The PDK used here is IHP SG13G2 with a modified .lib file: the timing, capacitance and power values were changed, while the .lef, .gds and wire RC files are unchanged. All results below are for the modified .lib, and differ from what the original PDK gives.

===== config.mk =====
export PLATFORM = ihp-sg13g2
export DESIGN_NAME = ddr_rd_ctrl
export DESIGN_NICKNAME = d
export VERILOG_FILES = /design/src/rtl/ddr_ctrl_pkg.sv /design/src/rtl/ddr_burst_cnt.sv /design/src/rtl/ddr_rd_ctrl.sv
export SDC_FILE = /design/constraint.sdc
export NUM_CORES = 1
export LEC_CHECK = 0
export BUFFER_PORTS_ARGS = -buffer_cell sg13g2_buf_2
export CAP_MARGIN = 20
export CELL_PAD_IN_SITES_DETAIL_PLACEMENT = 1
export CELL_PAD_IN_SITES_GLOBAL_PLACEMENT = 1
export CORE_AREA = 20 20 292 295
export DETAILED_ROUTE_END_ITERATION = 12
export DIE_AREA = 0 0 312 315
export LIB_FILES = /design/modified/sg13g2_stdcell_typ_1p20V_25C.lib
export PLACE_DENSITY_LB_ADDON = 0.05
export SYNTH_ARGS = -nofsm -noshare
export SYNTH_HDL_FRONTEND = slang
export SYNTH_HIERARCHICAL = 1
export SYNTH_SLANG_ARGS = --single-unit

===== constraint.sdc =====
create_clock -name ui_clk -period 3.9 [get_ports ui_clk]
set_input_delay 0.78 -clock ui_clk [delete_from_list [all_inputs] [get_ports ui_clk]]
set_output_delay 0.78 -clock ui_clk [all_outputs]
set_load 0.05 [all_outputs]

===== src/rtl/ddr_ctrl_pkg.sv =====
// ddr_ctrl_pkg -- definitions shared by the DDR read and write controllers.
//   state_e      : controller FSM encodings (IDLE/RD_REQ/READ/WAIT_DATA)
//   CMD_WR/CMD_RD: MIG app_cmd opcodes
//   DEF_*        : default frame size, burst length and address step
//   next_addr()  : frame address advance with wrap to 0 at the end of the frame
package ddr_ctrl_pkg;

    localparam int ADDR_W = 29;
    localparam int DATA_W = 256;

    localparam int DEF_TOTAL_PIXEL = 1024 * 768;
    localparam int DEF_BURST_LEN   = 64;
    localparam int DEF_ADDR_STEP   = 8;

    localparam logic [2:0] CMD_WR = 3'b000;
    localparam logic [2:0] CMD_RD = 3'b001;

    typedef enum logic [1:0] {
        IDLE      = 2'd0,
        RD_REQ    = 2'd1,
        READ      = 2'd2,
        WAIT_DATA = 2'd3
    } state_e;

    // The last legal address of a frame is total-step; the next one is 0.
    function automatic logic [ADDR_W-1:0] next_addr(input logic [ADDR_W-1:0] addr,
                                                    input int step,
                                                    input int total);
        if (addr == ADDR_W'(total - step))
            return '0;
        return addr + ADDR_W'(step);
    endfunction

endpackage


===== src/rtl/ddr_burst_cnt.sv =====
// ddr_burst_cnt -- burst position counter, 0..MAX-1.
//   ui_clk : clock
//   rst    : asynchronous active-high reset
//   inc    : advance by one
//   clr    : return to 0 (wins over inc)
//   count  : current position
//   last   : position is MAX-1
module ddr_burst_cnt #(
    parameter int MAX = 64,
    parameter int W   = 6
) (
    input  logic         ui_clk,
    input  logic         rst,
    input  logic         inc,
    input  logic         clr,
    output logic [W-1:0] count,
    output logic         last
);

    logic [W-1:0] count_q, count_d;

    always_comb begin
        // NOTE: every always_comb output gets a default first so no path leaves it unassigned (no latch).
        count_d = count_q;
        if (clr)
            count_d = '0;
        else if (inc)
            count_d = count_q + W'(1);
    end

    always_ff @(posedge ui_clk or posedge rst) begin
        // NOTE: sequential state is updated with <= so all flops see pre-edge values.
        if (rst)
            count_q <= '0;
        else
            count_q <= count_d;
    end

    assign count = count_q;
    assign last  = (count_q == W'(MAX - 1));

endmodule


===== src/rtl/ddr_rd_ctrl.sv =====
// ddr_rd_ctrl -- DDR read controller between the arbiter/frame sequencer and the MIG app port.
// On rd_start it requests the shared user port, issues BURST_LEN read commands at a
// wrapping frame address and forwards the returned beats to the downstream read FIFO.
//   ui_clk, rst          : MIG user clock, asynchronous active-high reset
//   rd_start             : start one burst (only looked at in IDLE)
//   rd_req / rd_ack      : arbiter request / grant
//   rd_done              : 1-cycle pulse with the final forwarded beat
//   rd_busy              : burst in progress (READ or WAIT_DATA)
//   fifo_afull           : downstream almost full, holds off new commands
//   app_rdy/app_en/app_cmd/app_addr : MIG command handshake
//   app_rd_data/_valid/_end         : MIG read return (_end unused; beats are counted)
//   rd_ddr_data/rd_ddr_valid        : registered data and write enable to the FIFO
// Build option RD_BEAT_ERR_EN: adds sticky output rd_err, set when a beat arrives with
// no outstanding command (cnt_data == cnt_cmd outside WAIT_DATA).
module ddr_rd_ctrl
    import ddr_ctrl_pkg::*;
#(
    parameter int TOTAL_PIXEL = DEF_TOTAL_PIXEL,
    parameter int BURST_LEN   = DEF_BURST_LEN,
    parameter int ADDR_STEP   = DEF_ADDR_STEP
) (
    input  logic          ui_clk,
    input  logic          rst,
    input  logic          rd_start,
    output logic          rd_req,
    input  logic          rd_ack,
    output logic          rd_done,
    output logic          rd_busy,
`ifdef RD_BEAT_ERR_EN
    output logic          rd_err,
`endif
    input  logic          fifo_afull,
    input  logic          app_rdy,
    output logic          app_en,
    output logic [2:0]    app_cmd,
    output logic [28:0]   app_addr,
    input  logic [255:0]  app_rd_data,
    input  logic          app_rd_data_valid,
    input  logic          app_rd_data_end,
    output logic [255:0]  rd_ddr_data,
    output logic          rd_ddr_valid
);

    localparam int CNT_W = $clog2(BURST_LEN);

    state_e               state_q, state_d;
    logic                 rd_req_q, rd_req_d;
    logic                 rd_done_q, rd_done_d;
    logic                 rd_busy_q, rd_busy_d;
    logic                 app_en_q, app_en_d;
    logic [ADDR_W-1:0]    app_addr_q, app_addr_d;
    logic [DATA_W-1:0]    rd_ddr_data_q, rd_ddr_data_d;
    logic                 rd_ddr_valid_q, rd_ddr_valid_d;

    logic [CNT_W-1:0]     cnt_cmd, cnt_data;
    logic                 cmd_last, data_last;
    logic                 cmd_acc, cmd_done, beat, data_done;

    assign cmd_acc   = app_en_q & app_rdy;
    assign cmd_done  = cmd_acc & cmd_last;
    // Beats outside READ/WAIT_DATA belong to no burst of ours and are dropped.
    assign beat      = app_rd_data_valid & rd_busy_q;
    assign data_done = beat & data_last;

    ddr_burst_cnt #(.MAX(BURST_LEN), .W(CNT_W)) u_cnt_cmd (
        .ui_clk (ui_clk),
        .rst    (rst),
        .inc    (cmd_acc),
        .clr    (cmd_done),
        .count  (cnt_cmd),
        .last   (cmd_last)
    );

    ddr_burst_cnt #(.MAX(BURST_LEN), .W(CNT_W)) u_cnt_data (
        .ui_clk (ui_clk),
        .rst    (rst),
        .inc    (beat),
        .clr    (data_done),
        .count  (cnt_data),
        .last   (data_last)
    );

    always_comb begin
        state_d        = state_q;
        rd_req_d       = rd_req_q;
        app_en_d       = app_en_q;
        app_addr_d     = app_addr_q;
        rd_ddr_data_d  = rd_ddr_data_q;
        rd_ddr_valid_d = beat;
        rd_done_d      = data_done;

        case (state_q)
            IDLE: if (rd_start) begin
                state_d  = RD_REQ;
                rd_req_d = 1'b1;
            end
            RD_REQ: if (rd_ack) begin
                state_d  = READ;
                rd_req_d = 1'b0;
            end
            // The final beat can coincide with the final accept only with a zero-latency
            // memory, but the FSM must still not park in WAIT_DATA waiting for it.
            READ: if (cmd_done)
                state_d = data_done ? IDLE : WAIT_DATA;
            WAIT_DATA: if (data_done)
                state_d = IDLE;
            default: state_d = IDLE;
        endcase

        if (cmd_acc)
            app_addr_d = next_addr(app_addr_q, ADDR_STEP, TOTAL_PIXEL);

        // A pending command is held regardless of fifo_afull; a new one is only
        // offered when the FIFO has room and the burst is not finished.
        if (!app_en_q || app_rdy)
            app_en_d = (state_q == READ) && !cmd_done && !fifo_afull;

        if (beat)
            rd_ddr_data_d = app_rd_data;

        rd_busy_d = (state_d == READ) || (state_d == WAIT_DATA);
    end

    always_ff @(posedge ui_clk or posedge rst) begin
        if (rst) begin
            state_q        <= IDLE;
            rd_req_q       <= 1'b0;
            rd_done_q      <= 1'b0;
            rd_busy_q      <= 1'b0;
            app_en_q       <= 1'b0;
            app_addr_q     <= '0;
            // NOTE: the wide data register is reset too so the FIFO port never shows stale data after rst.
            rd_ddr_data_q  <= '0;
            rd_ddr_valid_q <= 1'b0;
        end else begin
            state_q        <= state_d;
            rd_req_q       <= rd_req_d;
            rd_done_q      <= rd_done_d;
            rd_busy_q      <= rd_busy_d;
            app_en_q       <= app_en_d;
            app_addr_q     <= app_addr_d;
            rd_ddr_data_q  <= rd_ddr_data_d;
            rd_ddr_valid_q <= rd_ddr_valid_d;
        end
    end

`ifdef RD_BEAT_ERR_EN
    logic rd_err_q, rd_err_d;

    // In WAIT_DATA every command has been issued, so a beat there is always owed.
    always_comb begin
        rd_err_d = rd_err_q;
        if (app_rd_data_valid && (state_q != WAIT_DATA) && (cnt_data == cnt_cmd))
            rd_err_d = 1'b1;
    end

    always_ff @(posedge ui_clk or posedge rst) begin
        if (rst)
            rd_err_q <= 1'b0;
        else
            rd_err_q <= rd_err_d;
    end

    assign rd_err = rd_err_q;

    logic unused_sink;
    assign unused_sink = app_rd_data_end;
`else
    // Without the beat check the raw counts only feed the last-position flags.
    logic unused_sink;
    assign unused_sink = ^{app_rd_data_end, cnt_cmd, cnt_data};
`endif

    assign rd_req       = rd_req_q;
    assign rd_done      = rd_done_q;
    assign rd_busy      = rd_busy_q;
    assign app_en       = app_en_q;
    assign app_cmd      = CMD_RD;
    assign app_addr     = app_addr_q;
    assign rd_ddr_data  = rd_ddr_data_q;
    assign rd_ddr_valid = rd_ddr_valid_q;

endmodule


===== ihp-sg13g2_excerpts/config.mk =====
# Excerpt of ihp-sg13g2/config.mk
# A value set with ?= is a default, which the design's own settings replace.
export DONT_USE_CELLS += \
sg13g2_lgcp_1 \
sg13g2_sighold \
sg13g2_slgcp_1 \
sg13g2_dfrbp_2
export IO_PLACER_V ?= Metal2
export IO_PLACER_H ?= Metal3
export MIN_ROUTING_LAYER    ?= Metal2
export MAX_ROUTING_LAYER    ?= Metal5

===== ihp-sg13g2_excerpts/tech.lef =====
# Excerpt of ihp-sg13g2/lef/sg13g2_tech.lef
LAYER Metal2
  TYPE ROUTING ;
  DIRECTION VERTICAL ;
  PITCH 0.48 ;
  WIDTH 0.20 ;
END Metal2
LAYER Metal3
  TYPE ROUTING ;
  DIRECTION HORIZONTAL ;
  PITCH 0.42 ;
  WIDTH 0.20 ;
END Metal3
LAYER Metal4
  TYPE ROUTING ;
  DIRECTION VERTICAL ;
  PITCH 0.48 ;
  WIDTH 0.20 ;
END Metal4
LAYER Metal5
  TYPE ROUTING ;
  DIRECTION HORIZONTAL ;
  PITCH 0.42 ;
  WIDTH 0.20 ;
END Metal5
# Excerpt of ihp-sg13g2/lef/sg13g2_stdcell.lef
SITE CoreSite
  CLASS CORE ;
  SIZE 0.48 BY 3.78 ;
END CoreSite

===== ihp-sg13g2_excerpts/setRC.tcl =====
# Excerpt of ihp-sg13g2/setRC.tcl
# Resistance in kohm and capacitance in pF, per um of wire. Final timing uses extracted values instead.
set_layer_rc -layer Metal2 -resistance 2.53519E-03 -capacitance 1.69121E-04
set_layer_rc -layer Metal3 -resistance 1.54329E-03 -capacitance 1.82832E-04
set_layer_rc -layer Metal4 -resistance 6.31424E-04 -capacitance 1.66454E-04
set_layer_rc -layer Metal5 -resistance 6.84051E-04 -capacitance 8.57431E-05
set_wire_rc -signal -resistance 2.07259E-03 -capacitance 1.73072E-04
set_wire_rc -clock -resistance 2.48603E-03 -capacitance 1.44812E-04

===== ihp-sg13g2_excerpts/modified/cells.lib =====
/* modified .lib (not the original values) */
/* An excerpt, not the whole library; the values are the modified ones that the flow read. It holds,
   for a selection of cell families, the type with the most instances after synthesis of run 1. Some
   cells of the worst setup path after layout of run 1 are included. Some of that path's arcs have
   their delay table, with only the index points near the path's slews and loads. Where several
   tables fit an arc's edges, the slowest sets its delay; tables that set no delay on this path are
   left out. The other tables are samples, cut to their first index points. Other cells, attributes
   and tables are omitted. */
/* /design/modified/sg13g2_stdcell_typ_1p20V_25C.lib (modified) */
library (sg13g2_stdcell_typ_1p20V_25C) {
  delay_model : table_lookup;
  capacitive_load_unit (1,pf);
  leakage_power_unit : "1pW";
  time_unit : "1ns";
  voltage_unit : "1V";
  nom_voltage : 1.2;
  power_lut_template (POWER_7x7ds1) {
    variable_1 : input_transition_time;
    variable_2 : total_output_net_capacitance;
  }
  lu_table_template (TIMING_DELAY_7x7ds1) {
    variable_1 : input_net_transition;
    variable_2 : total_output_net_capacitance;
  }
  power_lut_template (passive_POWER_7x1ds1) {
    variable_1 : input_transition_time;
  }
  cell (sg13g2_a21oi_1) {
    area : 9.072;
    cell_leakage_power : 128.214;
    pin (Y) {
      direction : "output";
      function : "!((A1*A2)+B1)";
      timing () {
        related_pin : "A1";
        timing_sense : negative_unate;
        timing_type : combinational;
        cell_rise (TIMING_DELAY_7x7ds1) {
          index_1 ("0.0186, 0.0966, 0.174");
          index_2 ("0.001, 0.0234");
          values ( \
            "0.0286152, 0.109009", \
            "0.0443152, 0.128809", \
            "0.0529093, 0.145456" \
          );
        }
      }
    }
    pin (A1) {
      direction : "input";
      capacitance : 0.00262211;
      rise_capacitance : 0.00259775;
      fall_capacitance : 0.00264647;
    }
    pin (A2) {
      direction : "input";
      capacitance : 0.00265306;
      rise_capacitance : 0.00269336;
      fall_capacitance : 0.00261275;
    }
    pin (B1) {
      direction : "input";
      capacitance : 0.00250411;
      rise_capacitance : 0.00256546;
      fall_capacitance : 0.00244278;
    }
  }
  cell (sg13g2_and2_1) {
    area : 9.072;
    cell_leakage_power : 83.9421;
    pin (X) {
      direction : "output";
      function : "(A*B)";
      timing () {
        related_pin : "A";
        timing_sense : positive_unate;
        timing_type : combinational;
        cell_rise (TIMING_DELAY_7x7ds1) {
          index_1 ("0.0186, 0.0966");
          index_2 ("0.0234, 0.039, 0.0648");
          values ( \
            "0.0796984, 0.105483, 0.147744", \
            "0.0992645, 0.125004, 0.167358" \
          );
        }
      }
    }
    pin (A) {
      direction : "input";
      capacitance : 0.00211032;
      rise_capacitance : 0.00211183;
      fall_capacitance : 0.00210881;
    }
    pin (B) {
      direction : "input";
      capacitance : 0.00210498;
      rise_capacitance : 0.00214928;
      fall_capacitance : 0.00206067;
    }
  }
  cell (sg13g2_buf_1) {
    area : 7.2576;
    cell_leakage_power : 78.3251;
    pin (X) {
      direction : "output";
      function : "A";
      timing () {
        related_pin : "A";
        timing_sense : positive_unate;
        timing_type : combinational;
        cell_rise (TIMING_DELAY_7x7ds1) {
          index_1 ("0.0186, 0.0966, 0.174, 0.3294");
          index_2 ("0.0234, 0.039, 0.0648");
          values ( \
            "0.0657295, 0.0905679, 0.131567", \
            "0.08506, 0.109939, 0.150873", \
            "0.097344, 0.122176, 0.163179", \
            "0.115541, 0.140326, 0.181144" \
          );
        }
      }
    }
    pin (A) {
      direction : "input";
      capacitance : 0.00169754;
      rise_capacitance : 0.00171955;
      fall_capacitance : 0.00167554;
    }
  }
  cell (sg13g2_buf_2) {
    area : 9.072;
    pin (X) {
      direction : "output";
      function : "A";
      timing () {
        related_pin : "A";
        timing_sense : positive_unate;
        timing_type : combinational;
        cell_rise (TIMING_DELAY_7x7ds1) {
          index_1 ("0.0186, 0.0966");
          index_2 ("0.001, 0.0468");
          values ( \
            "0.0319589, 0.0719351", \
            "0.0532998, 0.0938921" \
          );
        }
      }
    }
    pin (A) {
      direction : "input";
      capacitance : 0.00196444;
      rise_capacitance : 0.00199725;
      fall_capacitance : 0.00193164;
    }
  }
  cell (sg13g2_dfrbpq_1) {
    area : 48.9888;
    cell_leakage_power : 331.835;
    pin (Q) {
      direction : "output";
      function : "IQ";
      timing () {
        related_pin : "CLK";
        timing_sense : non_unate;
        timing_type : rising_edge;
        cell_rise (TIMING_DELAY_7x7ds1) {
          index_1 ("0.0186, 0.0966");
          index_2 ("0.001, 0.0234");
          values ( \
            "0.0937872, 0.132934", \
            "0.11633, 0.155821" \
          );
        }
      }
    }
    pin (CLK) {
      direction : "input";
      capacitance : 0.00207726;
      rise_capacitance : 0.00222701;
      fall_capacitance : 0.00190255;
      internal_power () {
        rise_power (passive_POWER_7x1ds1) {
          index_1 ("0.0186, 0.0966, 0.174");
          values ( \
            "0.0163493, 0.0157775, 0.0158166" \
          );
        }
      }
    }
    pin (D) {
      direction : "input";
      capacitance : 0.00106471;
      rise_capacitance : 0.00105715;
      fall_capacitance : 0.00107229;
    }
    pin (RESET_B) {
      direction : "input";
      capacitance : 0.00381499;
      rise_capacitance : 0.00382244;
      fall_capacitance : 0.00380879;
    }
    ff (IQ,IQN) {
      clear : "RESET_B'";
      clocked_on : "CLK";
      next_state : "D";
    }
  }
  cell (sg13g2_inv_1) {
    area : 5.4432;
    cell_leakage_power : 65.5233;
    pin (Y) {
      direction : "output";
      function : "!(A)";
      timing () {
        related_pin : "A";
        timing_sense : negative_unate;
        timing_type : combinational;
        cell_rise (TIMING_DELAY_7x7ds1) {
          index_1 ("0.0186, 0.0966");
          index_2 ("0.001, 0.0234, 0.039");
          values ( \
            "0.0127501, 0.0526361, 0.0794449", \
            "0.0246967, 0.078975, 0.106852" \
          );
        }
      }
    }
    pin (A) {
      direction : "input";
      capacitance : 0.0025807;
      rise_capacitance : 0.00262728;
      fall_capacitance : 0.00253414;
    }
  }
  cell (sg13g2_mux2_1) {
    area : 18.144;
    cell_leakage_power : 174.901;
    pin (X) {
      direction : "output";
      function : "(!S*A0)+(S*A1)";
      timing () {
        related_pin : "S";
        timing_sense : negative_unate;
        timing_type : combinational;
        when : "(A0 * !A1)";
        cell_fall (TIMING_DELAY_7x7ds1) {
          index_1 ("0.0186, 0.0966");
          index_2 ("0.001, 0.0234");
          values ( \
            "0.1095, 0.1617", \
            "0.135874, 0.188018" \
          );
        }
      }
      internal_power () {
        related_pin : "S";
        rise_power (POWER_7x7ds1) {
          index_1 ("0.0186, 0.0966");
          index_2 ("0.001, 0.0234");
          values ( \
            "0.0157936, 0.0164558", \
            "0.0156346, 0.0162633" \
          );
        }
      }
    }
    pin (A0) {
      direction : "input";
      capacitance : 0.00272494;
      rise_capacitance : 0.00276655;
      fall_capacitance : 0.00268332;
    }
    pin (A1) {
      direction : "input";
      capacitance : 0.00282692;
      rise_capacitance : 0.00286836;
      fall_capacitance : 0.00278547;
    }
    pin (S) {
      direction : "input";
      capacitance : 0.0049493;
      rise_capacitance : 0.00499466;
      fall_capacitance : 0.00490395;
    }
  }
  cell (sg13g2_nand2_1) {
    area : 7.2576;
    cell_leakage_power : 77.9958;
    pin (Y) {
      direction : "output";
      function : "!(A*B)";
      timing () {
        related_pin : "A";
        timing_sense : negative_unate;
        timing_type : combinational;
        cell_rise (TIMING_DELAY_7x7ds1) {
          index_1 ("0.0186, 0.0966");
          index_2 ("0.001, 0.0234");
          values ( \
            "0.0115862, 0.0442988", \
            "0.0222899, 0.0660516" \
          );
        }
      }
    }
    pin (A) {
      direction : "input";
      capacitance : 0.00305909;
      rise_capacitance : 0.0031033;
      fall_capacitance : 0.00301487;
    }
    pin (B) {
      direction : "input";
      capacitance : 0.00315681;
      rise_capacitance : 0.00328179;
      fall_capacitance : 0.00303181;
    }
  }
  cell (sg13g2_nor2_1) {
    area : 7.2576;
    cell_leakage_power : 63.0219;
    pin (Y) {
      direction : "output";
      function : "!(A+B)";
      timing () {
        related_pin : "A";
        timing_sense : negative_unate;
        timing_type : combinational;
        cell_rise (TIMING_DELAY_7x7ds1) {
          index_1 ("0.0186, 0.0966, 0.174");
          index_2 ("0.001, 0.0234, 0.039");
          values ( \
            "0.0226519, 0.0933752, 0.141856", \
            "0.0354297, 0.110182, 0.158825", \
            "0.0423727, 0.124846, 0.17411" \
          );
        }
      }
    }
    pin (A) {
      direction : "input";
      capacitance : 0.00337515;
      rise_capacitance : 0.00334352;
      fall_capacitance : 0.00340679;
    }
    pin (B) {
      direction : "input";
      capacitance : 0.00324016;
      rise_capacitance : 0.00332197;
      fall_capacitance : 0.00315833;
    }
  }
  cell (sg13g2_o21ai_1) {
    area : 9.072;
    cell_leakage_power : 136.771;
    pin (Y) {
      direction : "output";
      function : "!((A1+A2)*B1)";
      timing () {
        related_pin : "A1";
        timing_sense : negative_unate;
        timing_type : combinational;
        cell_rise (TIMING_DELAY_7x7ds1) {
          index_1 ("0.0186, 0.0966, 0.174");
          index_2 ("0.001, 0.0234");
          values ( \
            "0.043447, 0.145358", \
            "0.0619764, 0.166421", \
            "0.0740246, 0.184447" \
          );
        }
      }
    }
    pin (A1) {
      direction : "input";
      capacitance : 0.00256238;
      rise_capacitance : 0.00263278;
      fall_capacitance : 0.00249198;
    }
    pin (A2) {
      direction : "input";
      capacitance : 0.00253886;
      rise_capacitance : 0.00268093;
      fall_capacitance : 0.00239678;
    }
    pin (B1) {
      direction : "input";
      capacitance : 0.00243932;
      rise_capacitance : 0.00250771;
      fall_capacitance : 0.00237093;
    }
  }
  cell (sg13g2_or3_1) {
    area : 12.7008;
    cell_leakage_power : 129.238;
    pin (X) {
      direction : "output";
      function : "(A+B+C)";
      timing () {
        related_pin : "A";
        timing_sense : positive_unate;
        timing_type : combinational;
        cell_rise (TIMING_DELAY_7x7ds1) {
          index_1 ("0.0186, 0.0966, 0.174");
          index_2 ("0.001, 0.0234, 0.039");
          values ( \
            "0.040025, 0.0819621, 0.109062", \
            "0.065374, 0.107556, 0.134631", \
            "0.0826082, 0.125467, 0.152519" \
          );
        }
      }
    }
    pin (A) {
      direction : "input";
      capacitance : 0.00189379;
      rise_capacitance : 0.00190151;
      fall_capacitance : 0.00188607;
    }
    pin (B) {
      direction : "input";
      capacitance : 0.00184517;
      rise_capacitance : 0.001872;
      fall_capacitance : 0.00181834;
    }
    pin (C) {
      direction : "input";
      capacitance : 0.00175425;
      rise_capacitance : 0.00182455;
      fall_capacitance : 0.00168395;
    }
  }
  cell (sg13g2_tiehi) {
    area : 7.2576;
    cell_leakage_power : 54.0015;
    pin (L_HI) {
      direction : "output";
      function : "1";
    }
  }
  cell (sg13g2_xnor2_1) {
    area : 14.5152;
    cell_leakage_power : 114.913;
    pin (Y) {
      direction : "output";
      function : "!(A^B)";
      timing () {
        related_pin : "A";
        timing_sense : non_unate;
        timing_type : combinational;
        cell_rise (TIMING_DELAY_7x7ds1) {
          index_1 ("0.0186, 0.0966, 0.174");
          index_2 ("0.001, 0.0234");
          values ( \
            "0.0473246, 0.162181", \
            "0.0712859, 0.190167", \
            "0.0861711, 0.214339" \
          );
        }
      }
      internal_power () {
        related_pin : "B";
        rise_power (POWER_7x7ds1) {
          index_1 ("0.0186, 0.0966, 0.174");
          index_2 ("0.001, 0.0234");
          values ( \
            "0.010182, 0.0101396", \
            "0.00975036, 0.00995215", \
            "0.0097575, 0.00997" \
          );
        }
      }
    }
    pin (A) {
      direction : "input";
      capacitance : 0.00579044;
      rise_capacitance : 0.00582463;
      fall_capacitance : 0.00575626;
    }
    pin (B) {
      direction : "input";
      capacitance : 0.00524096;
      rise_capacitance : 0.0052629;
      fall_capacitance : 0.00521902;
    }
  }
}

# results with the modified .lib
== Use of the excerpt's cells after synthesis of run 1 ==
{| class="wikitable"
|+ Cells by type
! library cell !! count !! area (um2)
|-
| dfrbpq_1 || 300 || 14696.6
|-
| mux2_1 || 257 || 4663.0
|-
| buf_1 || 39 || 283.0
|-
| xnor2_1 || 22 || 319.3
|-
| nand2_1 || 18 || 130.6
|-
| nor2_1 || 15 || 108.9
|-
| o21ai_1 || 10 || 90.7
|-
| inv_1 || 10 || 54.4
|-
| and2_1 || 6 || 54.4
|-
| a21oi_1 || 5 || 45.4
|-
| or3_1 || 4 || 50.8
|-
| buf_2 || 4 || 36.3
|-
| tiehi || 1 || 7.3
|-
| types not in the excerpt (16) || 54 || 653.1
|-
| all cells || 745 || 21194.0
|}

== Worst setup path after layout of run 1, arc by arc ==
With extracted wires. A load is pins plus wire; the timer also models wire resistance, so a delay can differ from the table's value at that load.

* Path kind: input to register
* Arrival at the input port: 0.7800 ns

{| class="wikitable"
|+ Arc by arc
! library cell !! pins !! transitions !! wire delay to the input (ns) !! input slew (ns) !! fanout !! load capacitance (pF) !! cell delay (ns) !! output arrival (ns)
|-
| buf_2 || A to X || rise to rise || 0.0002 || 0.0005 || 1 || 0.0032 || 0.0289 || 0.8091
|-
| and2_1 || A to X || rise to rise || 0.0000 || 0.0103 || 6 || 0.0255 || 0.0809 || 0.8900
|-
| buf_1 || A to X || rise to rise || 0.0002 || 0.0656 || 8 || 0.0526 || 0.1233 || 1.0135
|-
| buf_1 || A to X || rise to rise || 0.0009 || 0.1248 || 5 || 0.0308 || 0.1010 || 1.1154
|-
| buf_1 || A to X || rise to rise || 0.0008 || 0.0752 || 8 || 0.0473 || 0.1170 || 1.2332
|-
| buf_1 || A to X || rise to rise || 0.0014 || 0.1126 || 8 || 0.0485 || 0.1270 || 1.3617
|-
| buf_1 || A to X || rise to rise || 0.0010 || 0.1154 || 8 || 0.0524 || 0.1336 || 1.4963
|-
| buf_1 || A to X || rise to rise || 0.0008 || 0.1242 || 6 || 0.0392 || 0.1143 || 1.6113
|-
| buf_1 || A to X || rise to rise || 0.0005 || 0.0941 || 5 || 0.0301 || 0.0949 || 1.7068
|-
| mux2_1 || S to X || rise to fall || 0.0002 || 0.0732 || 1 || 0.0039 || 0.1348 || 1.8418
|}

* Arrival: 1.8418 ns
* Required time: 3.9804 ns
* Slack: 2.1386 ns

# results with the modified .lib
==> results of run 1 <==
==> cells by family after synthesis <==
| family | share of synthesized area |
|---|---|
| AO/OA/AOI/OAI | 0.00830 |
| XOR/XNOR | 0.0219 |
| buffers and inverters | 0.0198 |
| flip-flops | 0.693 |
| other | 0.000685 |
| AND/OR/NAND/NOR | 0.0359 |
| multiplexers | 0.220 |
==> layout make-up <==
cell class,count,area [um^2],area share
multi-input combinational,389,6060,0.212
tie,6,43.5,0.00152
sequential,300,14700,0.514
clock buffer,49,2030,0.0709
clock inverter,1,10.9,0.000381
inverter,10,54.4,0.00190
timing repair buffer,649,5710,0.200
==> metal layers <==
layer | wire length, um | vias to the layer above | GRT usage | share of wire
Metal1 | - | 4168 | - | -
Metal3 | 26900 | 27 | 0.124 | 0.45
Metal2 | 32600 | 3855 | 0.188 | 0.55
Metal5 | 0 | - | 0 | 0
Metal4 | 95 | 0 | 0 | 0.0016
==> per-stage QoR <==
step	area, um^2	power (mW)	hold WS [ns]
floorplan	21200	7.90	0.163
global placement	26600	8.43	0.170
detailed placement	26600	8.43	0.171
CTS	28600	11.5	0.175
global route	28600	11.7	0.188
finish	28600	11.4	0.173
==> flip-flops by register name, indices dropped and copies added (netlist names) <==
signal	cells
rd_ddr_data	256
app_addr	26
u_cnt_cmd/count	6
u_cnt_data/count	6
app_en	1
rd_busy	1
rd_ddr_valid	1
rd_done	1
rd_req	1
state_q	1
==> final timing paths <==
check                                    from                            to  depth (start not counted)
max in group asynchronous                 rst    rd_ddr_data[9]$_DFFE_PP0P_                          8
min in group asynchronous                 rst       app_addr[4]$_DFFE_PP0P_                          2
hold / removal             rd_req$_DFFE_PP0P_            rd_req$_DFFE_PP0P_                          2
hold reg to reg            rd_req$_DFFE_PP0P_            rd_req$_DFFE_PP0P_                          2
setup reg to reg            rd_busy$_DFF_PP0_  rd_ddr_data[127]$_DFFE_PP0P_                          9
setup / recovery            app_rd_data_valid  rd_ddr_data[127]$_DFFE_PP0P_                         10
==> power groups by stage <==
stage | clock network (mW) | registers [mW] | logic, mW
floorplan | 0 | 7.43 | 0.464
global placement | 0 | 6.90 | 1.53
detailed placement | 0 | 6.91 | 1.53
CTS | 3.07 | 6.89 | 1.53
global route | 3.18 | 6.92 | 1.59
finish | 3.02 | 6.88 | 1.52
==> placed cells by master (no fill, tap or decap), drive strengths merged <==
master and instances:
or3 4, inv 11, and3 2, tielo 5
nor2 16, and4 1, nand2b 1, xor2 10
tiehi 1, nand4 16, nor3 3, and2 6
o21ai 10, nand3 10, nor2b 2, mux2 257
nand3b 1, dfrbpq 300, xnor2 22, a21oi 7
nor4 2, a22oi 1, nand2 18, buf 698
==> critical path, delay by kind of cell <==
family	cells	cell delay, ns
mux	1	0.13
simple gates	1	0.08
buf+inv	8	0.83
==> impl_metrics.csv, run 1 <==
group,metric,value,unit
yosys,netlist.area_leader.share,0.693,
yosys,ys_warn_count,5,
worst_setup_path,slowest_stage,"buf_1",
worst_setup_path,worst_ep_required_time,3.98,ns
yosys,synth_most_common_cell,"dfrbpq_1",
sta,fin_skew,0.00428,ns
global_routing,grt_pass1_vias,9071,
yosys,synthFlopType,"dfrbpq_1",
placed_design,place.gp.congestion,0.599,
yosys,ys_top_cells_by_area,"dfrbpq_1, mux2_1, xnor2_1",
sta,period_share,0.452,
sta,worst_slew_pin_slew,0.168,ns
cts,ctsResizeCount,0,
sta,grt_setup_unrepaired,"false",
yosys,syn_avg_cell_area,28.4,um^2
floorplanning,die_height,315,um
status,status,"complete, no violations",
layout,syn_to_final_growth,35.0,%
placed_design,dp_slack,1.92,ns
cts,clk_pin_slew_worst_paths,0.01,ns
floorplanning,fp.dieW,312,um
layout,final_cells,1404,
yosys,synthDistinctLibCells,29,
cts,cts_sinks,300,
sta,setup_viol,0,
placed_design,dp_hpwl,49.3,mm
pwr,clkPwrFrac,0.264,
pwr,combPwrFrac,0.133,
global_routing,antenna_found_initial,0,
sta,drv_slew,0,
detailed_routing,ant_nets,0,
worst_setup_path,cp-end-kind,"flop",
detailed_routing,drc_errors,0,
layout,insertedDiodeCount,0,
floorplanning,dieArea,98300,um^2
worst_setup_path,arrival,1.84,ns
worst_setup_path,max_stage_delay,0.13,ns
sta,fin_crit,1.76,ns
global_routing,track_usage,0.0764,
min_path,hp-class,"reg -> reg",
floorplanning,num_rows,72,
sta,final.setup.tns,0,ns
floorplanning,ioPinCount,557,
yosys,syn_area,21200,um^2
placed_design,port_buffers,549,
worst_setup_path,critPathKind,"in -> reg",
detailed_routing,finalWirelength,59.6,mm
layout,fillers,4797,
job,maxCapViolations,0,
cts,clk_latency,0.15,ns
cts,cts_tree,"done",
pwr,power_switching,1.72,mW
cts,cts-buffers-inserted,47,
cts,cts_buffer_depth,3,
worst_setup_path,crit_chain,"buf_2 -> and2_1 -> buf_1 -> buf_1 -> buf_1 -> buf_1 -> buf_1 -> buf_1 -> buf_1 -> mux2_1",
detailed_routing,drt_pre_antenna_iters,4,
yosys,ys_seq_elements,300,
pwr,power.internal,9.70,mW
yosys,synthTopCellsByCount,"dfrbpq_1, mux2_1, buf_1",
cts,root_buffer,"buf_8",
floorplanning,core,73900,um^2
detailed_routing,wl_per_cell,42.4,um
yosys,yosysTopAreaCell,"dfrbpq_1",
floorplanning,nWellTaps,0,
layout,drive_above_1_share,0.429,
worst_setup_path,rrSetupSlack,2.64,ns
floorplanning,initial_core_util,0.287,
sta,slew_headroom,0.933,
worst_setup_path,cp_max_fo,8,
cts,h-tree-depth,3,
detailed_routing,via_per_inst,5.73,
pwr,peakVddDrop,3110,uV
worst_setup_path,crit_top_cell,"buf_1",
global_routing,grt_overflow,0,
cts,cts_setup_buffers,0,
pwr,p_sw_frac,0.150,
sta,max_freq,0.568,GHz
detailed_routing,num_vias,8050,
global_routing,grt_first_pass_wirelength,81.4,mm
placed_design,place_inst,1354,
layout,final_net_count,1667,
layout,fin_util,0.387,
cts,cts_hold_buf,0,
pwr,power.static_leakage,2660,nW
detailed_routing,drt_iter0_markers,262,
yosys,yosysSeqAreaShare,0.693,
sta,finalHoldViolCount,0,
yosys,syn_inst,745,
worst_setup_path,startpoint_type,"input pin",
pwr,power_density,399,nW/um^2
global_routing,grt_max_degree,9,
sta,layout_setup_ws,2.14,ns
sta,drv_fanout,0,
pwr,seqPwrFrac,0.603,
Power figures use the tool's default switching activity.
==> run 2, diff against run 1 <==
clock period = 1.45 ns   (was 3.9 ns; I/O delays follow)
# results with the modified .lib
==> run 2 against run 1 <==
Global-route usage rose by 0.15 points. Non-clock buffer count up 1. Critical path depth decreased by 3. Die area stayed put. Sequential power increased to 2.7 times the previous value. Clock power grew to 2.7 times the previous value. Core utilization hardly changed. Clock skew is 0.0018 ns lower. Worst hold slack gained 0.0061 ns. Final cell count hardly changed. Largest cell class unchanged.
==> impl_metrics.csv, run 2 (synthesis gave the netlist of run 1 again) <==
group,metric,value,unit
cts,cts_buffer_depth,3,
sta,slew_headroom,0.940,
min_path,hp-class,"reg -> reg",
sta,fin_skew,0.00249,ns
status,status,"complete, no violations",
worst_setup_path,slowest_stage,"mux2_1",
pwr,peakVddDrop,11400,uV
worst_setup_path,arrival,0.92,ns
global_routing,grt_first_pass_wirelength,82.8,mm
cts,cts_tree,"done",
worst_setup_path,crit_top_cell,"buf_1",
layout,syn_to_final_growth,35.1,%
cts,cts_sinks,300,
pwr,power.static_leakage,2650,nW
layout,finish.instance_area,28600,um^2
worst_setup_path,worst-path-stages,7,
layout,layout_commonest_cell,"buf_2",
detailed_routing,drt_iter0_markers,323,
detailed_routing,num_vias,8130,
worst_setup_path,cp-end-kind,"flop",
cts,clk_pin_slew_worst_paths,0.01,ns
cts,cts_hold_buf,0,
worst_setup_path,worst_ep_required_time,1.53,ns
sta,drv_fanout,0,
cts,cts-buffers-inserted,47,
sta,setup_viol,0,
floorplanning,nWellTaps,0,
sta,drv_slew,0,
global_routing,track_usage,0.0779,
detailed_routing,via_per_inst,5.79,
pwr,power_density,1070,nW/um^2
global_routing,grt_overflow,0,
placed_design,dp_hpwl,50.1,mm
detailed_routing,ant_nets,0,
detailed_routing,wl_per_cell,43.1,um
floorplanning,core,73900,um^2
cts,ctsResizeCount,0,
global_routing,grt_pass1_vias,9325,
placed_design,port_buffers,549,
layout,largest_register_ffs,256,
cts,clk_latency,0.16,ns
min_path,min_path_cells,1,
worst_setup_path,max_stage_delay,0.15,ns
worst_setup_path,critPathBufInv,5,
sta,fin_crit,0.836,ns
layout,multiInputGateArea,6060,um^2
cts,h-tree-depth,3,
layout,fin_util,0.387,
sta,worst_slew_pin_slew,0.151,ns
sta,period_share,0.576,
layout,drive_above_1_share,0.436,
floorplanning,num_rows,72,
sta,max_freq,1.20,GHz
floorplanning,ioPinCount,557,
sta,grt_setup_unrepaired,"false",
layout,ff_latch_area,14700,um^2
job,maxCapViolations,0,
worst_setup_path,cp_top_family,"buffers and inverters",
floorplanning,dieArea,98300,um^2
sta,final.setup.tns,0,ns
floorplanning,fp.dieW,312,um
detailed_routing,finalWirelength,60.5,mm
worst_setup_path,cp_max_fo,8,
global_routing,antenna_found_initial,0,
floorplanning,initial_core_util,0.287,
layout,final_net_count,1668,
pwr,power,30.8,mW
sta,finalHoldViolCount,0,
layout,insertedDiodeCount,0,
worst_setup_path,critPathKind,"in -> reg",
worst_setup_path,startpoint_type,"input pin",
placed_design,place.gp.congestion,0.603,
detailed_routing,drc_errors,0,
worst_setup_path,crit_chain,"buf_2 -> and2_1 -> buf_2 -> buf_1 -> buf_1 -> buf_1 -> mux2_1",
placed_design,placedInstanceArea,26600,um^2
cts,cts_setup_buffers,0,
sta,hold_slack,0.179,ns
layout,layout_common_cells,"buf_2, dfrbpq_1, mux2_1",
worst_setup_path,ff2ff_path_depth,6,
global_routing,grt_max_degree,9,
layout,fillers,4790,
floorplanning,die_height,315,um
cts,root_buffer,"buf_8",
detailed_routing,drt_pre_antenna_iters,4,
-- run 2: cell types whose count changed in the layout (fill, tap and decap cells not counted), sizes merged --
cell	before	now
buf	698	699
-- run 2: routing by layer --
metal	global-route usage	vias up	routed length [um]
Metal4	0	0	225
Metal5	0	-	0
Metal2	0.187	3940	32300
Metal1	-	4162	-
Metal3	0.130	28	28000
-- run 2: path summary, 6_finish.rpt --
path / end / from / slack (ns)
max: rd_ddr_data[143]$_DFFE_PP0P_ / app_rd_data_valid / 0.61
min: app_addr[12]$_DFFE_PP0P_ / app_addr[12]$_DFFE_PP0P_ / 0.18
max reg2reg: rd_ddr_data[143]$_DFFE_PP0P_ / rd_busy$_DFF_PP0_ / 0.62
min reg2reg: app_addr[12]$_DFFE_PP0P_ / app_addr[12]$_DFFE_PP0P_ / 0.18
max in group asynchronous: rd_ddr_data[125]$_DFFE_PP0P_ / rst / 0.77
min in group asynchronous: u_cnt_cmd/count[4]$_DFFE_PP0P_ / rst / 0.33
-- run 2: through the flow --
| step | instances | worst slack [ns] |
|---|---|---|
| detailed placement | 1355 | 0.452 |
| global placement | 1355 | 0.445 |
| finish | 1405 | 0.614 |
| CTS | 1405 | 0.598 |
| floorplan | 749 | 0.497 |
| global route | 1405 | 0.542 |
-- run 2: where the power goes --
| group | internal, mW | total [mW] | switching, mW |
|---|---|---|---|
| clock network | 6.09 | 8.15 | 2.07 |
| registers | 18.1 | 18.5 | 0.380 |
| logic | 1.87 | 4.09 | 2.22 |
| total | 26.1 | 30.8 | 4.66 |
-- run 2: layout make-up --
type | instances | share of cell area
clock inverters | 1 | 0.000380
clock buffers | 49 | 0.0708
repair buffers | 650 | 0.200
flip-flops and latches | 300 | 0.513
multi-input cells | 389 | 0.212
tie cells | 6 | 0.00152
inverters | 10 | 0.00209
==> run 3, diff against run 2 <==
clock period = 0.8 ns   (was 1.45 ns; I/O delays follow)
# results with the modified .lib
==> run 3 against run 2 <==
Total power increased by 81%. Worst hold slack worse by 0.076 ns. Critical path depth fell by 2. Critical path type is now reg -> reg.
==> impl_metrics.csv, run 3 (synthesis gave the netlist of run 1 again) <==
group,metric,value,unit
pwr,power,55.7,mW
detailed_routing,drt_iter0_markers,266,
min_path,hp-class,"in -> reg",
sta,hold_slack,0.103,ns
sta,grt_setup_unrepaired,"false",
cts,clk_latency,0.15,ns
pwr,clkPwrFrac,0.264,
sta,fin_skew,0.00397,ns
global_routing,grt_first_pass_wirelength,83.1,mm
cts,cts_hold_buf,0,
cts,clk_pin_slew_worst_paths,0.01,ns
worst_setup_path,cp_max_fo,8,
layout,layout_commonest_cell,"buf_2",
cts,cts_buffer_depth,3,
pwr,combPwrFrac,0.134,
worst_setup_path,critPathKind,"reg -> reg",
worst_setup_path,cp-end-kind,"flop",
pwr,power.internal,47.3,mW
floorplanning,num_rows,72,
sta,drv_slew,0,
layout,largest_register_ffs,256,
floorplanning,dieArea,98300,um^2
placed_design,place.gp.congestion,0.608,
worst_setup_path,startpoint_type,"flop",
detailed_routing,via_per_inst,5.72,
detailed_routing,wl_per_cell,42.3,um
global_routing,grt_pass1_vias,9311,
status,status,"complete, no violations",
layout,fin_util,0.390,
worst_setup_path,ff2ff_path_depth,5,
cts,root_buffer,"buf_8",
layout,syn_to_final_growth,35.9,%
sta,drv_fanout,0,
cts,cts-buffers-inserted,47,
global_routing,track_usage,0.0780,
layout,finish.instance_area,28800,um^2
worst_setup_path,arrival,0.77,ns
layout,final_net_count,1685,
sta,fin_crit,0.695,ns
cts,cts_setup_buffers,0,
placed_design,dp_hpwl,49.8,mm
sta,worst_slew_pin_slew,0.142,ns
pwr,peakVddDrop,24100,uV
detailed_routing,finalWirelength,60.2,mm
pwr,power_density,1940,nW/um^2
floorplanning,core,73900,um^2
detailed_routing,ant_nets,0,
pwr,seqPwrFrac,0.602,
detailed_routing,drc_errors,0,
global_routing,grt_max_degree,9,
job,maxCapViolations,0,
pwr,p_sw_frac,0.151,
layout,insertedDiodeCount,0,
sta,setup_viol,0,
global_routing,grt_overflow,0,
placed_design,port_buffers,549,
pwr,power_switching,8.41,mW
detailed_routing,drt_pre_antenna_iters,4,
worst_setup_path,worst_ep_required_time,0.88,ns
sta,max_freq,1.44,GHz
floorplanning,ioPinCount,557,
sta,final.setup.tns,0,ns
pwr,power.static_leakage,2640,nW
sta,finalHoldViolCount,0,
floorplanning,die_height,315,um
sta,period_share,0.869,
cts,cts_tree,"done",
floorplanning,nWellTaps,0,
sta,slew_headroom,0.943,
detailed_routing,num_vias,8132,
min_path,min_path_cells,2,
placed_design,placedInstanceArea,26800,um^2
cts,h-tree-depth,3,
floorplanning,initial_core_util,0.287,
global_routing,antenna_found_initial,0,
layout,layout_common_cells,"buf_2, dfrbpq_1, mux2_1",
layout,fillers,4807,
cts,cts_sinks,300,
cts,ctsResizeCount,0,
layout,drive_above_1_share,0.449,
floorplanning,fp.dieW,312,um
-- run 3: routing by layer --
metal	routed length (um)	vias to the layer above	global-route usage	share of wire
Metal5	0	-	0	0
Metal4	230	0	0	0.0038
Metal3	28700	20	0.133	0.48
Metal2	31200	3906	0.184	0.52
Metal1	-	4206	-	-
-- run 3: power by group through the flow --
stage | Combinational, mW | Sequential, mW | Clock (mW)
after CTS | 7.53 | 33.6 | 15.0
after floorplan | 2.26 | 36.0 | 0
after detailed placement | 7.51 | 33.7 | 0
after global routing | 7.80 | 33.7 | 15.6
final | 7.47 | 33.6 | 14.7
after global placement | 7.51 | 33.7 | 0
-- run 3: path summary, 6_finish.rpt --
path,slack [ns],endpoint,start
max in group asynchronous,0.37,rd_ddr_data[107]$_DFFE_PP0P_,rst
hold / removal,0.10,app_en$_DFFE_PP0P_,app_rdy
min in group asynchronous,0.20,rd_ddr_data[3]$_DFFE_PP0P_,rst
setup reg to reg,0.11,rd_ddr_data[226]$_DFFE_PP0P_,rd_busy$_DFF_PP0_
setup / recovery,0.11,rd_ddr_data[226]$_DFFE_PP0P_,rd_busy$_DFF_PP0_
hold reg to reg,0.18,u_cnt_data/count[4]$_DFFE_PP0P_,u_cnt_data/count[4]$_DFFE_PP0P_
-- run 3: cell type report --
| type | instances | area, um^2 | area share |
|---|---|---|---|
| clock buffers | 49 | 2030 | 0.0703 |
| multi-input cells | 389 | 6060 | 0.210 |
| inverters | 10 | 67.1 | 0.00233 |
| clock inverters | 1 | 10.9 | 0.000378 |
| flip-flops and latches | 300 | 14700 | 0.510 |
| tie cells | 6 | 43.5 | 0.00151 |
| repair buffers | 667 | 5900 | 0.205 |
-- run 3: critical path: stages (launching register included) --
cell	delay, ns
dfrbpq_1	0.13
and2_1	0.06
buf_2	0.08
buf_1	0.07
buf_1	0.12
mux2_1	0.15
-- run 3: per-stage QoR --
| stage | cells | worst slack [ns] |
|---|---|---|
| floorplan | 749 | 0.0480 |
| global placement | 1372 | 0.0280 |
| detailed placement | 1372 | 0.0349 |
| CTS | 1422 | 0.0628 |
| global route | 1422 | 0.0185 |
| finish | 1422 | 0.105 |
